## src/rtl/fft_defs.sv

```systemverilog
// Shared definitions for the FFT frame controller: default sizes,
// derived width helpers, state encoding and error codes.
package fft_defs;

  localparam int unsigned MAX_LOG2N_DEF     = 12;
  localparam int unsigned MIN_LOG2N_DEF     = 3;
  localparam int unsigned FLUSH_TIMEOUT_DEF = 64;

  // Width of a size exponent able to hold 0..max_log2n.
  function automatic int unsigned lw_of(input int unsigned max_log2n);
    return $clog2(max_log2n + 1);
  endfunction

  // Width of a level index holding 0..max_log2n-1.
  function automatic int unsigned level_w_of(input int unsigned max_log2n);
    return (max_log2n > 1) ? $clog2(max_log2n) : 1;
  endfunction

  typedef enum logic [2:0] {
    IDLE       = 3'd0,
    AXIS_READ  = 3'd1,
    COMPUTE    = 3'd2,
    FLUSH_PIPE = 3'd3,
    AXIS_SEND  = 3'd4,
    ERROR      = 3'd5
  } fft_state_e;

  typedef enum logic [1:0] {
    ERR_NONE          = 2'd0,
    ERR_BAD_SIZE      = 2'd1,
    ERR_FLUSH_TIMEOUT = 2'd2,
    ERR_ABORTED       = 2'd3
  } fft_err_e;

endpackage

```

## src/rtl/fft_flush_timer.sv

```systemverilog
// Counts consecutive enabled cycles; expired is raised combinationally
// during the TIMEOUT-th consecutive enabled cycle since the last clear.
module fft_flush_timer #(
  parameter int unsigned TIMEOUT = 64
) (
  input  logic clk,
  input  logic reset,
  input  logic clear,
  input  logic enable,
  output logic expired
);

  localparam int unsigned CW = (TIMEOUT > 1) ? $clog2(TIMEOUT) : 1;

  logic [CW-1:0] cnt_q;
  logic [CW-1:0] cnt_d;

  assign expired = enable && (cnt_q == CW'(TIMEOUT - 1));

  // Next count: clear wins, then advance while enabled and not yet expired.
  always_comb begin
    cnt_d = cnt_q;
    if (clear) begin
      cnt_d = '0;
    end else if (enable && !expired) begin
      cnt_d = cnt_q + CW'(1);
    end
  end

  // Counter register with synchronous reset.
  always_ff @(posedge clk) begin
    if (reset) begin
      cnt_q <= '0;
    end else begin
      cnt_q <= cnt_d;
    end
  end

endmodule

```

## src/rtl/fft_frame_ctrl.sv

```systemverilog
// Frame sequencer for an in-place radix-2 FFT: load, per-level compute and
// pipeline flush, then stream out, with optional back-to-back frames.
//
// state      | meaning
// IDLE       | waiting for fft_go
// AXIS_READ  | input loader filling memory
// COMPUTE    | address generator running one level
// FLUSH_PIPE | waiting for the butterfly pipeline to drain
// AXIS_SEND  | output streamer draining the result bank
// ERROR      | sticky error, leave on fft_go
module fft_frame_ctrl
  import fft_defs::*;
#(
  parameter int unsigned MAX_LOG2N     = MAX_LOG2N_DEF,
  parameter int unsigned MIN_LOG2N     = MIN_LOG2N_DEF,
  parameter int unsigned FLUSH_TIMEOUT = FLUSH_TIMEOUT_DEF,
  localparam int unsigned LW           = lw_of(MAX_LOG2N),
  localparam int unsigned LEVEL_W      = level_w_of(MAX_LOG2N)
) (
  input  logic               clk,
  input  logic               reset,
  input  logic               fft_go,
  input  logic [LW-1:0]      cfg_log2n,
  input  logic               cfg_inverse,
  input  logic               cfg_continuous,
  input  logic               abort,
  input  logic               axis_bram_slave_busy,
  output logic               axis_bram_slave_go,
  input  logic               addr_gen_busy,
  output logic               addr_gen_go,
  input  logic               fft_data_valid,
  input  logic               axis_bram_master_busy,
  output logic               axis_bram_master_go,
  output logic [LEVEL_W-1:0] fft_level,
  output logic               fft_inverse,
  output logic               rmem_id,
  output logic               wmem_id,
  output logic               result_mem_id,
  output logic               axis_rx,
  output logic               axis_tx,
  output logic               fft_busy,
  output logic               frame_done,
  output logic [1:0]         err
);

  fft_state_e         state_q, state_d;
  logic [LEVEL_W-1:0] fft_level_q, fft_level_d;
  logic [LW-1:0]      log2n_q, log2n_d;
  logic               inverse_q, inverse_d;
  fft_err_e           err_q, err_d;

  logic slave_go_c, ag_go_c, master_go_c, done_c;
  logic timer_clear, timer_en, timer_expired;
  logic size_ok, last_level, abort_hit;

  fft_flush_timer #(
    .TIMEOUT (FLUSH_TIMEOUT)
  ) u_flush_timer (
    .clk     (clk),
    .reset   (reset),
    .clear   (timer_clear),
    .enable  (timer_en),
    .expired (timer_expired)
  );

  assign size_ok    = (cfg_log2n >= LW'(MIN_LOG2N)) && (cfg_log2n <= LW'(MAX_LOG2N));
  assign last_level = (LW'(fft_level_q) == (log2n_q - LW'(1)));
  assign abort_hit  = abort && (state_q != IDLE) && (state_q != ERROR);

  // Next-state and pulse decode; abort overrides every other transition.
  always_comb begin
    state_d     = state_q;
    fft_level_d = fft_level_q;
    log2n_d     = log2n_q;
    inverse_d   = inverse_q;
    err_d       = err_q;
    slave_go_c  = 1'b0;
    ag_go_c     = 1'b0;
    master_go_c = 1'b0;
    done_c      = 1'b0;
    timer_clear = 1'b1;
    timer_en    = 1'b0;

    if (abort_hit) begin
      state_d = ERROR;
      err_d   = ERR_ABORTED;
    end else begin
      case (state_q)
        IDLE: begin
          if (fft_go) begin
            if (!size_ok) begin
              err_d   = ERR_BAD_SIZE;
              state_d = ERROR;
            end else if (!axis_bram_slave_busy) begin
              log2n_d     = cfg_log2n;
              inverse_d   = cfg_inverse;
              err_d       = ERR_NONE;
              fft_level_d = '0;
              slave_go_c  = 1'b1;
              state_d     = AXIS_READ;
            end
          end
        end

        AXIS_READ: begin
          if (!axis_bram_slave_busy && !addr_gen_busy) begin
            ag_go_c = 1'b1;
            state_d = COMPUTE;
          end
        end

        COMPUTE: begin
          if (!addr_gen_busy) begin
            state_d = FLUSH_PIPE;
          end
        end

        FLUSH_PIPE: begin
          // Any cycle with the pipeline empty breaks the consecutive run.
          timer_clear = !fft_data_valid;
          timer_en    = fft_data_valid;
          if (!fft_data_valid) begin
            if (last_level) begin
              if (!axis_bram_master_busy) begin
                master_go_c = 1'b1;
                state_d     = AXIS_SEND;
              end
            end else if (!addr_gen_busy) begin
              fft_level_d = fft_level_q + LEVEL_W'(1);
              ag_go_c     = 1'b1;
              state_d     = COMPUTE;
            end
          end else if (timer_expired) begin
            err_d   = ERR_FLUSH_TIMEOUT;
            state_d = ERROR;
          end
        end

        AXIS_SEND: begin
          if (!axis_bram_master_busy) begin
            if (cfg_continuous) begin
              // Hold off completion until the loader can take the restart.
              if (!axis_bram_slave_busy) begin
                done_c      = 1'b1;
                slave_go_c  = 1'b1;
                fft_level_d = '0;
                state_d     = AXIS_READ;
              end
            end else begin
              done_c  = 1'b1;
              state_d = IDLE;
            end
          end
        end

        ERROR: begin
          if (fft_go) begin
            state_d = IDLE;
          end
        end

        default: begin
          state_d = IDLE;
        end
      endcase
    end
  end

  // Controller registers with synchronous reset.
  always_ff @(posedge clk) begin
    if (reset) begin
      state_q     <= IDLE;
      fft_level_q <= '0;
      log2n_q     <= LW'(MAX_LOG2N);
      inverse_q   <= 1'b0;
      err_q       <= ERR_NONE;
    end else begin
      state_q     <= state_d;
      fft_level_q <= fft_level_d;
      log2n_q     <= log2n_d;
      inverse_q   <= inverse_d;
      err_q       <= err_d;
    end
  end

  // Pulses are combinational and suppressed while reset is asserted.
  assign axis_bram_slave_go  = slave_go_c  && !reset;
  assign addr_gen_go         = ag_go_c     && !reset;
  assign axis_bram_master_go = master_go_c && !reset;
  assign frame_done          = done_c      && !reset;

  assign fft_level     = fft_level_q;
  assign fft_inverse   = inverse_q;
  assign rmem_id       = fft_level_q[0];
  assign wmem_id       = ~fft_level_q[0];
  assign result_mem_id = log2n_q[0];
  assign axis_rx       = (state_q == AXIS_READ);
  assign axis_tx       = (state_q == AXIS_SEND);
  assign fft_busy      = (state_q != IDLE);
  assign err           = err_q;

endmodule

```

## config.mk

```make
export PLATFORM = asap7
export DESIGN_NAME = fft_frame_ctrl
export DESIGN_NICKNAME = d
export VERILOG_FILES = /design/src/rtl/fft_defs.sv /design/src/rtl/fft_flush_timer.sv /design/src/rtl/fft_frame_ctrl.sv
export SDC_FILE = /design/constraint.sdc
export NUM_CORES = 1
export LEC_CHECK = 0
export BUFFER_PORTS_ARGS = -buffer_cell BUFx2_ASAP7_75t_R
export CORE_MARGIN = 1
export CORE_UTILIZATION = 40
export CORNER = BC
export CTS_CLUSTER_DIAMETER = 25
export DETAILED_ROUTE_END_ITERATION = 12
export GPL_TIMING_DRIVEN = 0
export RECOVER_POWER = 100
export SYNTH_ARGS = -nofsm -noshare
export SYNTH_HDL_FRONTEND = slang
export SYNTH_SLANG_ARGS = --single-unit
```

## constraint.sdc

```tcl
# times in ps, capacitances in fF
create_clock -name clk -period 290 [get_ports clk]
set_clock_uncertainty 10 [all_clocks]
set_input_delay 43.5 -clock clk [delete_from_list [all_inputs] [get_ports clk]]
set_output_delay 43.5 -clock clk [all_outputs]
set_load 1 [all_outputs]
```

Word-level counts from Yosys, hierarchy flattened
Index checks and enable logic that the tools add are counted.
{"block": "classes", "magnitude_cmp": 2, "add_sub_neg": 3, "mux": 57, "eq_ne": 32, "reduce_logical": 26, "bitwise": 3}
{"cell": "3-bit two-way mux", "n": 14}
{"cell": "4-bit two-way mux", "n": 8}
{"cell": "1-bit two-way mux", "n": 24}
{"cell": "2-bit != test, second input constant", "n": 9}
{"cell": "3-bit case mux with 6 select lines", "n": 1}
{"cell": "8-bit AND reduction", "n": 2}
{"cell": "3-bit != test, second input constant", "n": 5}
{"cell": "2-bit two-way mux", "n": 6}
{"cell": "4-bit != test, second input constant", "n": 3}
{"cell": "4-bit case mux with 3 select lines", "n": 1}
{"cell": "1-bit logical AND", "n": 10}
{"cell": "5-bit != test, second input constant", "n": 2}
{"cell": "5-bit AND reduction", "n": 2}
{"cell": "3-bit by 2-bit != test with 1-bit output, second input constant", "n": 3}
{"cell": "9-bit AND reduction", "n": 1}
{"cell": "3-bit nonzero test", "n": 3}
{"cell": "6-bit by 1-bit adder with 6-bit output, second input constant", "n": 1}
{"cell": "3-bit by 2-bit == test with 1-bit output, second input constant", "n": 2}
{"cell": "3-bit == test, second input constant", "n": 2}
{"cell": "6-bit == test, second input constant", "n": 1}
{"cell": "1-bit zero test", "n": 5}
{"cell": "4-bit by 1-bit adder with 4-bit output, second input constant", "n": 1}
{"cell": "4-bit == test", "n": 1}
{"cell": "4-bit by 2-bit greater-or-equal comparator with 1-bit output, second input constant", "n": 1}
{"cell": "other kinds (11)", "n": 15}
{"block": "totals", "regBits": 20, "in_bits": 14, "output_inout_bits": 17, "wordCells": 130}

Logic depth before layout (Yosys ltp)
Gate-level depths: netlist of the first run.
{"block": "depth", "ltp_word": 9, "depth_mapped": 9, "ltp_nobuf": 7}

By module
Synthesis of the first run repeated with hierarchy kept, for this count alone.
{"block": "unflattened", "hier_cells": 199, "hier_area_um2": 23.518}
{"module": "fft_frame_ctrl", "cells_each": 164, "seq_area_each_um2": 4.082, "instances": 1, "area_per_inst_um2": 19.085}
{"module": "fft_flush_timer", "cells_each": 35, "seq_area_each_um2": 1.750, "instances": 1, "area_per_inst_um2": 4.432}

Worst setup path before layout of the first run
OpenSTA, ideal clock, no wires.
{"block": "synth_path", "path_type": "register to register", "startpoint": "reg log2n_q[0]", "endpoint": "reg fft_level_q[3] (netlist: fft_level[3])", "slack_ps": 43.4, "synth_period_minus_slack_ps": 246.6, "path_stages_with_launch": 10, "t_required_ps": 264.9, "arrival_ps": 221.5, "cell_sequence": "DFFHQNx1 AND2x2 XNOR2x1 OA211x2 BUFx6f NAND2x1 AND4x1 BUFx6f AND5x1 OA21x2"}
{"block": "synth_between", "elab_chain_cells": 4}
{"item": "from (decl)", "line": "fft_frame_ctrl.sv:48", "text": "logic [LW-1:0] log2n_q, log2n_d;"}
{"item": "from (signal assigned)", "line": "fft_frame_ctrl.sv:174", "text": "log2n_q <= LW'(MAX_LOG2N);"}
{"item": "from (signal assigned)", "line": "fft_frame_ctrl.sv:180", "text": "log2n_q <= log2n_d;"}
{"item": "4-bit by 1-bit subtractor with 4-bit output", "line": "fft_frame_ctrl.sv:67", "text": "assign last_level = (LW'(fft_level_q) == (log2n_q - LW'(1)));"}
{"item": "4-bit == test", "line": "fft_frame_ctrl.sv:67"}
{"item": "2-bit != test (no line)"}
{"item": "9-bit AND reduction (no line)"}
{"item": "to (signal assigned)", "line": "fft_frame_ctrl.sv:179", "text": "fft_level_q <= fft_level_d;"}
{"item": "to (decl)", "line": "fft_frame_ctrl.sv:47", "text": "logic [LEVEL_W-1:0] fft_level_q, fft_level_d;"}
Every way passes these cells.
A chain may end at the register's enable or synchronous reset.

Worst setup path after layout of the first run
{"block": "layout_path", "startpoint": "reg fft_level_q[2] (netlist: fft_level[2])", "endpoint": "out addr_gen_go"}
{"block": "layout_between", "elab_chain_cells": 6}
{"item": "4-bit == test", "line": "fft_frame_ctrl.sv:67"}
{"item": "1-bit two-way mux", "line": "fft_frame_ctrl.sv:123", "text": "if (last_level) begin"}
{"item": "1-bit two-way mux", "line": "fft_frame_ctrl.sv:122", "text": "if (!fft_data_valid) begin"}
{"item": "1-bit case mux with 2 select lines", "line": "fft_frame_ctrl.sv:88", "text": "case (state_q)"}
{"item": "1-bit two-way mux", "line": "fft_frame_ctrl.sv:84", "text": "if (abort_hit) begin"}
{"item": "1-bit logical AND", "line": "fft_frame_ctrl.sv:188", "text": "assign addr_gen_go = ag_go_c && !reset;"}
{"item": "to (decl)", "line": "fft_frame_ctrl.sv:30", "text": "output logic addr_gen_go,"}
Every way passes these cells.

==> impl_results.md, run 1 <==
- Sw Ratio: 42.6%
- Via count: 1774
- Unrepaired setup endpoints after global routing: false
- Hold slack: 13.3 ps
- Largest net degree at the start of global routing: 12
- Clock Latency Late Sink: 35 ps
- CP startpoint kind: register
- Routed Antenna Nets: 0
- H-tree levels: 1
- CP Depth: 8
- DP HPWL: 354 um
- Initial Util: 41.1%
- Cell Int Power: 0.328 mW
- Hold Path End: state_q[2]
- Min-Delay Path Class: in2reg
- Die extent in x: 9.45 um
- Gr usage total: 6.48%
- Placed cell count: 273
- Clock Sinks: 20
- Cell with the most instances after synthesis: INVx1
- R2r startpoint: state_q[2]
- Gpl congestion: 0.482
- Final setup TNS: 0 ps
- Endpoint type of the worst setup path: output pin
- Final Hold Vio Count: 0
- Crit-path cells: XOR2x2 -> XNOR2x1 -> OA211x2 -> BUFx6f -> NOR2x1 -> AO21x1 -> AND4x1 -> BUFx2
- Family with the most delay on the worst path: flip-flops
- WL M3: 209 um
- Synth Flop Type: DFFHQNx1
- VDD IR max: 4.63 mV
- Mapped Avg Cell Area: 0.116 um^2
- Setup Crit Path Kind: reg2out
- Flop pwr share: 26.0%
- Layout Nets: 245
- Hold Buf Count CTS: 0
- Fmax: 3.53 GHz
- Synth cell types: 36
- Rows: 27
- Leading cell types by count after synthesis: INVx1 (25), DFFHQNx1 (20), NAND2x1 (17)
- Mapped Nets: 205
- Status: completed
- Worst R2R End: u_flush_timer.cnt_q[3]
- Vias per std cell: 6.25
- Slowest stage delay, CP: 53 ps
- Combinational fraction of design power: 64.0%
- Pleak: 16.7 nW
- PortBufs: 28
- Post-synth top area share: 26.3%
- Tot Pwr: 0.571 mW
- R2r worst-path depth: 9
- Worst R2R Setup Slack: 29 ps
- Net switching power: 0.243 mW
- Total grt overflow: 0
- # diodes: 0
- Worst Path Buf+Inv: 2
- Worst slack, placed: 33.9 ps
- CTS buffer count: 3
- Placed cell areas: 25.8 um^2
- Detailed-route wire length: 455 um
- Layout area overhead: 20.3%
- Final std cells w/o fill: 284
- Clock transition at path regs: 27 ps
- CTS max path bufs: 2
- Worst EP required: 237 ps
- Post-route clock period utilization: 97.7%
- Max-slew violations: 0
- Clk Tree Root Cell: BUFx2
- Length of routed M4 wiring: 32 um
- Power Dens Cells: 21400 nW/um^2
- CTS tree: done
- Core Area: 53.9 um^2
- Pre-Repair DR Iteration Count: 3
- CP max stage cell: DFFHQNx2
- First DRT Iteration DRCs: 52
- Register area: 5.90 um^2
- Fill cell total of the finished layout: 312
- Arrival @ worst endpoint: 230 ps
- Post-synthesis cell type with the largest combined area: DFFHQNx1
- Final min period: 283 ps
- Mapped Cells: 191
- First-pass GRT wire length: 739 um
- Setup violators final: 0
- Ports: 31
- Seq/Total Area, Yosys: 26.3%
- Setup ws final: 6.76 ps
- Multi-input logic area: 14.2 um^2
- Rel. slew slack: 85.6%
- Layout Utilization: 49.5%
- Die Y: 9.45 um
- Worst hold stages: 2
- Cell Area, Synth: 22.2 um^2
- Avg WL per Cell: 1.60 um
- Top post-synthesis cells by area: DFFHQNx1 (26%), NAND2x1 (6.7%), AND3x1 (5.1%)
- DRC violations left: 0
- Worst Max-Slew Pin Slew: 46.1 ps
- CP Max Fanout: 6
- YS warnings: 1
- Layout Cell Area excl Fill: 26.7 um^2
- FFs w/ async S/R, synth: 0%
- Max-Cap Viols: 0
- Die area: 89.3 um^2
- Number of global-route vias before repair: 1632
- Clock power frac: 10.0%
- Share of layout cells above drive strength 1: 42.6%
- WL M2: 195 um
- Hold Startpoint: reset
- Crit path from: fft_level[2]
- Flops & latches, synth: 20
power by group through the flow:
stage / Combinational [mW] / Clock [mW] / Sequential, mW
4_1_cts: 0.361 / 0.0576 / 0.152
5_1_grt: 0.380 / 0.0593 / 0.149
6_report: 0.365 / 0.0570 / 0.148
2_1_floorplan: 0.296 / 0 / 0.156
3_3_place_gp: 0.349 / 0 / 0.159
3_5_place_dp: 0.349 / 0 / 0.159
worst reg2reg max path, stage delays in order (launching register included):
cell and delay [ps]:
DFFHQNx2 44, BUFx2 17, BUFx2 17, INVx1 14, OR5x1 43, OR2x2 30
OR2x2 22, OR3x1 22, XOR2x2 24, AND2x2 14
cell families after synthesis:
group	count (synthesis)	synth area share, %
xor gates and xnor gates	7	5.26
and+or+nand+nor	76	32.3
AOI/OAI and AO/OA	51	26.5
buffers and inverters	37	9.66
DFF	20	26.3
how the worst max path moves through the flow:
stage	slack [ps]	end
5_1_grt	0.9	addr_gen_go
3_3_place_gp	34	u_flush_timer.cnt_q[3]
3_5_place_dp	34	u_flush_timer.cnt_q[3]
4_1_cts	2	addr_gen_go
2_1_floorplan	43	fft_level[3]
6_report	7	addr_gen_go
registers in the layout, indices dropped and copies added, names as in the netlist:
signal	count
err	2
u_flush_timer.cnt_q	6
fft_inverse	1
log2n_q	4
state_q	3
fft_level	4
cell type report:
class	count	area share (%)
buffer	11	3.39
clock buffer	4	1.26
inverter	26	4.31
multi-input combinational	134	53.2
sequential	20	22.1
tap	54	5.90
timing repair buffer	35	9.78
what timing repair did:
item / CTS / global route
endpoints found under the setup margin: 1 / 4
gates resized for setup: 1 / 4
setup buffers: 2 / 5
layer usage:
layer / global-route usage (%) / share of wire (%) / vias to the layer above
M3: 12.6 / 46 / 76
M1: - / - / 740
M2: 14.5 / 43 / 940
M4: 1.76 / 7.0 / 18
M7: 0 / 0 / -
M5: 2.61 / 4.0 / 0
M6: 0 / 0 / 0
cell usage in the layout (no fill, tap or decap), drive strengths merged:
cell type and instances:
BUF 50, INV 26, DFFHQN 20, NAND2 17, AND3 14, AO21 12, AND2 9, OA21 9
OA211 8, NOR2 7, OAI21 7, OR2 7, OR5 6, AOI21 5, OR3 5, XOR2 5
AND4 5, OR4 3, AOI211 2, NOR3 2, XNOR2 2, AO32 2, AO221 2, OAI22 1
AOI221 1, AND5 1, OA31 1, AO22 1
No activity file was read; power rests on OpenSTA's default activity.
==> run 2, diff against run 1 <==
--- a/config.mk
+++ b/config.mk
@@ -7,11 +7,12 @@
 export LEC_CHECK = 0
 export BUFFER_PORTS_ARGS = -buffer_cell BUFx2_ASAP7_75t_R
 export CORE_MARGIN = 1
-export CORE_UTILIZATION = 40
+export CORE_UTILIZATION = 56
 export CORNER = BC
 export CTS_CLUSTER_DIAMETER = 25
 export DETAILED_ROUTE_END_ITERATION = 12
 export GPL_TIMING_DRIVEN = 0
+export PLACE_DENSITY = 0.81
 export RECOVER_POWER = 100
 export SYNTH_ARGS = -nofsm -noshare
 export SYNTH_HDL_FRONTEND = slang
==> impl_results.md, run 2 (synthesis results as in run 1) <==
- Fmax: 3.52 GHz (-0.34%)
- First DRT Iteration DRCs: 24 (-54%)
- Die extent in x: 8.29 um (-12%)
- Max reg flops: 6 (unchanged)
- Commonest non-fill, non-tap cell in the layout: BUFx2
- CP Max Fanout: 6 (unchanged)
- Arrival @ worst endpoint: 231 ps (about the same)
- Power Dens Cells: 21800 nW/um^2 (+1.9%)
- Routed Antenna Nets: 0 (unchanged)
- Rel. slew slack: 86.5% (+0.91 points)
- Number of global-route vias before repair: 1742 (+6.7%)
- Gpl congestion: 0.498 (+3.2%)
- Max-Cap Viols: 0 (unchanged)
- Multi-input logic area: 14.2 um^2 (unchanged)
- Worst Path Buf+Inv: 2 (unchanged)
- H-tree levels: 1 (unchanged)
- Post-route clock period utilization: 98.0% (+0.34 points)
- Clock Sinks: 20 (unchanged)
- VDD IR max: 6.94 mV (+50%)
- Total grt overflow: 0 (unchanged)
- Final Hold Vio Count: 0 (unchanged)
- CTS tree: done
- CP startpoint kind: register
- Worst R2R Setup Slack: 35 ps (+6 ps)
- Most frequent cells in the layout: BUFx2 (40), INVx1 (25), NAND2x1 (17), DFFHQNx1 (17), AND3x1 (13)
- Slowest stage delay, CP: 56 ps (+3 ps)
- Vias per std cell: 6.76 (+8.2%)
- Register area: 5.88 um^2 (-0.49%)
- First-pass GRT wire length: 751 um (+1.6%)
- Gr usage total: 8.49% (+2.0 points)
- Most flop-heavy register: u_flush_timer.cnt_q
- Detailed-route wire length: 463 um (+1.8%)
- PortBufs: 28 (unchanged)
- R2r worst-path depth: 8 (-1)
- Via count: 1852 (+4.4%)
- Largest net degree at the start of global routing: 13 (+1)
- Layout Nets: 243 (-0.82%)
- WL M2: 153 um (-22%)
- Clock Latency Late Sink: 36 ps (about the same)
- Max-slew violations: 0 (unchanged)
- Placed cell areas: 25.6 um^2 (-0.90%)
- Clock transition at path regs: 29 ps (+2 ps)
- Setup violators final: 0 (unchanged)
- Rows: 23 (-15%)
- Pleak: 16.3 nW (-2.2%)
- Share of layout cells above drive strength 1: 41.2% (-1.4 points)
- CTS buffer count: 3 (unchanged)
- Worst hold stages: 2 (unchanged)
- Crit-path cells: AND2x2 -> XNOR2x1 -> OA211x2 -> BUFx6f -> NOR2x1 -> AO21x1 -> AND4x1 -> BUFx2
- # diodes: 0 (unchanged)
- Setup Crit Path Kind: reg2out
- Layout Utilization: 67.5% (+18 points)
- Min-Delay Path Class: in2reg
- Worst Max-Slew Pin Slew: 43.2 ps (-2.92 ps)
- Worst EP required: 237 ps (about the same)
- Die area: 68.8 um^2 (-23%)
- DP HPWL: 373 um (+5.2%)
- Length of routed M4 wiring: 52 um (+63%)
- Initial Util: 57.0% (+16 points)
- Ports: 31 (unchanged)
- Placed cell count: 265 (-2.9%)
- Worst slack, placed: 32.9 ps (-0.996 ps)
- Layout area overhead: 18.3%
- WL M3: 244 um (+17%)
- Family with the most delay on the worst path: flip-flops
- Die Y: 8.29 um (-12%)
- Pre-Repair DR Iteration Count: 3 (unchanged)
- Final min period: 284 ps (+0.976 ps)
- Fill cell total of the finished layout: 222 (-29%)
- Core Area: 38.9 um^2 (-28%)
- Status: completed
- Avg WL per Cell: 1.69 um (+5.5%)
- DRC violations left: 0 (unchanged)
- CTS max path bufs: 2 (unchanged)
- Unrepaired setup endpoints after global routing: false
- CP Depth: 8 (unchanged)
- CP max stage cell: DFFHQNx2
- Clk Tree Root Cell: BUFx2
- Setup ws final: 5.78 ps (-0.976 ps)
- Layout Cell Area excl Fill: 26.3 um^2 (-1.6%)
- Final setup TNS: 0 ps (unchanged)
- Endpoint type of the worst setup path: output pin
- Final std cells w/o fill: 274 (-3.5%)
run 2: repair_timing:
action                                  in CTS  in global routing
pin swaps                                    0                  1
setup buffers                                2                  3
resized for setup                            1                  3
hold buffers                                 0                  0
endpoints found under the setup margin       2                  3
run 2: worst register-to-register path, delay by kind of cell (launching register included):
| family | cells | stage delay [ps] |
|---|---|---|
| DFF | 1 | 45 |
| buffers and inverters | 2 | 33 |
| and+or+nand+nor | 5 | 138 |
| xor gates and xnor gates | 1 | 25 |
run 2: final timing paths:
path	start	to
setup / recovery	log2n_q[0]	addr_gen_go
hold / removal	reset	state_q[2]
setup reg to reg	state_q[0]	u_flush_timer.cnt_q[3]
hold reg to reg	u_flush_timer.cnt_q[4]	u_flush_timer.cnt_q[4]
run 2: report_power, final:
group / internal, mW / switching (mW)
Clock: 0.0161 / 0.0361
Combinational: 0.175 / 0.193
Sequential: 0.135 / 0.0176
run 2: area by class of cell:
class | instances | share of cell area, %
inverter | 26 | 4.39
clock inverter | 1 | 0.278
buffer | 11 | 3.50
clock buffer | 3 | 0.833
multi-input combinational | 134 | 54.1
tap | 46 | 5.11
timing repair buffer | 33 | 9.38
sequential | 20 | 22.4
run 2: through the flow:
stage | total power [mW] | hold slack [ps]
2_1_floorplan | 0.452 | 36.1
3_3_place_gp | 0.498 | 37.1
3_5_place_dp | 0.506 | 37.9
4_1_cts | 0.564 | 13.3
5_1_grt | 0.590 | 12.8
6_report | 0.572 | 13.3
run 2: per-layer routing:
layer	track usage [%]	up-vias	part of all wire (%)
M1	-	737	-
M2	16.9	959	33
M3	19.0	138	53
M4	3.17	18	11
M5	1.92	0	2.8
M6	0	0	0
M7	0	-	0
==> run 3, diff against run 2 <==
--- a/config.mk
+++ b/config.mk
@@ -13,7 +13,7 @@
 export DETAILED_ROUTE_END_ITERATION = 12
 export GPL_TIMING_DRIVEN = 0
 export PLACE_DENSITY = 0.81
-export RECOVER_POWER = 100
+export SETUP_SLACK_MARGIN = 20.0
 export SYNTH_ARGS = -nofsm -noshare
 export SYNTH_HDL_FRONTEND = slang
 export SYNTH_SLANG_ARGS = --single-unit
==> impl_results.md, run 3 (synthesis results as in run 1) <==
- Status: completed
- Rows: 23 (unchanged)
- Most frequent cells in the layout: BUFx2 (33), INVx1 (23), BUFx3 (21), NAND2x1 (17), DFFHQNx1 (17)
- Post-route clock period utilization: 94.3% (-3.7 points)
- # diodes: 0 (unchanged)
- First-pass GRT wire length: 794 um (+5.7%)
- Worst EP required: 237 ps (about the same)
- Placed cell areas: 25.6 um^2 (unchanged)
- Total grt overflow: 0 (unchanged)
- Final setup TNS: 0 ps (unchanged)
- Max-Cap Viols: 0 (unchanged)
- Min-Delay Path Class: in2reg
- Sw Ratio: 41.9% (-1.1 points)
- Share of layout cells above drive strength 1: 46.1% (+4.8 points)
- Gr usage total: 9.02% (+0.53 points)
- Final std cells w/o fill: 287 (+4.7%)
- Tot Pwr: 0.617 mW (+7.9%)
- Flop pwr share: 24.4% (-2.2 points)
- CTS max path bufs: 2 (unchanged)
- Rel. slew slack: 85.9% (-0.61 points)
- Via count: 1940 (+4.8%)
- PortBufs: 28 (unchanged)
- Slowest stage delay, CP: 48 ps (-8 ps)
- VDD IR max: 7.82 mV (+13%)
- Vias per std cell: 6.76 (about the same)
- Placed cell count: 265 (unchanged)
- DRC violations left: 0 (unchanged)
- Setup violators final: 0 (unchanged)
- Layout area overhead: 25.4%
- Worst slack, placed: 32.9 ps (unchanged)
- Routed Antenna Nets: 0 (unchanged)
- Hold slack: 12.2 ps (-1.07 ps)
- Pre-Repair DR Iteration Count: 2 (-1)
- Endpoint type of the worst setup path: output pin
- Max-slew violations: 0 (unchanged)
- Fill cell total of the finished layout: 212 (-4.5%)
- Worst Max-Slew Pin Slew: 45.1 ps (+1.96 ps)
- Die extent in x: 8.29 um (unchanged)
- Gpl congestion: 0.498 (unchanged)
- Clk Tree Root Cell: BUFx2
- Layout Cell Area excl Fill: 27.8 um^2 (+6.0%)
- Clock transition at path regs: 30 ps (about the same)
- Detailed-route wire length: 505 um (+9.1%)
- Worst Path Buf+Inv: 3 (+1)
- Max reg flops: 6 (unchanged)
- Fmax: 3.66 GHz (+3.9%)
- Avg WL per Cell: 1.76 um (+4.1%)
- CP Max Fanout: 10 (+4)
- Core Area: 38.9 um^2 (unchanged)
- Commonest non-fill, non-tap cell in the layout: BUFx2
- Unrepaired setup endpoints after global routing: true
- Final Hold Vio Count: 0 (unchanged)
- Layout Nets: 256 (+5.3%)
- Clock Sinks: 20 (unchanged)
- DP HPWL: 373 um (unchanged)
- Power Dens Cells: 22200 nW/um^2 (+1.8%)
- Pleak: 18.7 nW (+15%)
- Combinational fraction of design power: 67.1% (+2.9 points)
- Ports: 31 (unchanged)
- CP max stage cell: DFFHQNx1
- Initial Util: 57.0% (unchanged)
- Setup Crit Path Kind: reg2out
- Net switching power: 0.259 mW (+5.1%)
- First DRT Iteration DRCs: 17 (-29%)
- Arrival @ worst endpoint: 220 ps (-11 ps)
- Die area: 68.8 um^2 (unchanged)
- Die Y: 8.29 um (unchanged)
- Crit-path cells: INVx1 -> AND3x1 -> BUFx4 -> NAND2x1 -> NOR2x2 -> AO21x1 -> AND4x1 -> BUFx3
- Number of global-route vias before repair: 1802 (+3.4%)
- Clock Latency Late Sink: 37 ps (about the same)
- Family with the most delay on the worst path: simple AND/OR/NAND/NOR gates
- H-tree levels: 1 (unchanged)
- Hold Buf Count CTS: 0 (unchanged)
- Largest net degree at the start of global routing: 13 (unchanged)
- Setup ws final: 16.5 ps (+10.8 ps)
- Most flop-heavy register: u_flush_timer.cnt_q
- CP startpoint kind: register
- Final min period: 273 ps (-10.8 ps)
- CTS tree: done
- Cell Int Power: 0.359 mW (+10%)
- CTS buffer count: 3 (unchanged)
- Layout Utilization: 71.6% (+4.0 points)
- Clock power frac: 8.5% (-0.6 points)
==> run 3: changes by cell type in the layout (fill, tap and decap cells not counted), moves of 2 or more <==
cell	change
INVx2	+2
BUFx6f	+4
BUFx2	-7
BUFx3	+16
INVx1	-2
==> run 3: timing repair <==
item	4_1_cts	5_1_grt
endpoints found under the setup margin	4	4
pin swaps	7	5
setup buffers	13	5
resized for setup	12	5
==> run 3: power by group through the flow <==
stage | registers (mW) | logic [mW] | clock network, mW
finish | 0.151 | 0.414 | 0.0525
global route | 0.152 | 0.427 | 0.0555
CTS | 0.150 | 0.387 | 0.0526
detailed placement | 0.159 | 0.347 | 0
global placement | 0.158 | 0.340 | 0
floorplan | 0.156 | 0.296 | 0
==> run 3: routing by layer <==
layer  track usage [%]  routed length [um]
M2                18.3                 164
M3                20.3                 269
M4                2.74                  54
M5                1.99                  16
M6                   0                   0
M7                   0                   0
==> run 3: worst reg2reg max path, stage delays in order, from the launching register on <==
cell and delay (ps):
DFFHQNx2 50, BUFx3 16, BUFx3 13, INVx1 12, OR5x1 44, OR2x2 30
OR2x2 23, OR3x1 23, XOR2x2 25, AND2x2 14
==> run 3: path summary, 6_finish.rpt <==
check / from / end / slack, ps / cells after the start
max: state_q[0] / addr_gen_go / 17 / 8
min: reset / state_q[2] / 12 / 2
max reg2reg: state_q[2] / u_flush_timer.cnt_q[3] / 26 / 9
min reg2reg: u_flush_timer.cnt_q[4] / u_flush_timer.cnt_q[4] / 39 / 2
==> run 3: layout make-up <==
class                      instances  area (um^2)  area share [%]
inverter                          26         1.18            4.24
tap                               46         1.34            4.82
clock buffer                       3        0.219           0.786
sequential                        20         5.88            21.1
multi-input combinational        134         14.3            51.3
timing repair buffer              46         3.65            13.1
clock inverter                     1       0.0729           0.262
buffer                            11         1.21            4.35
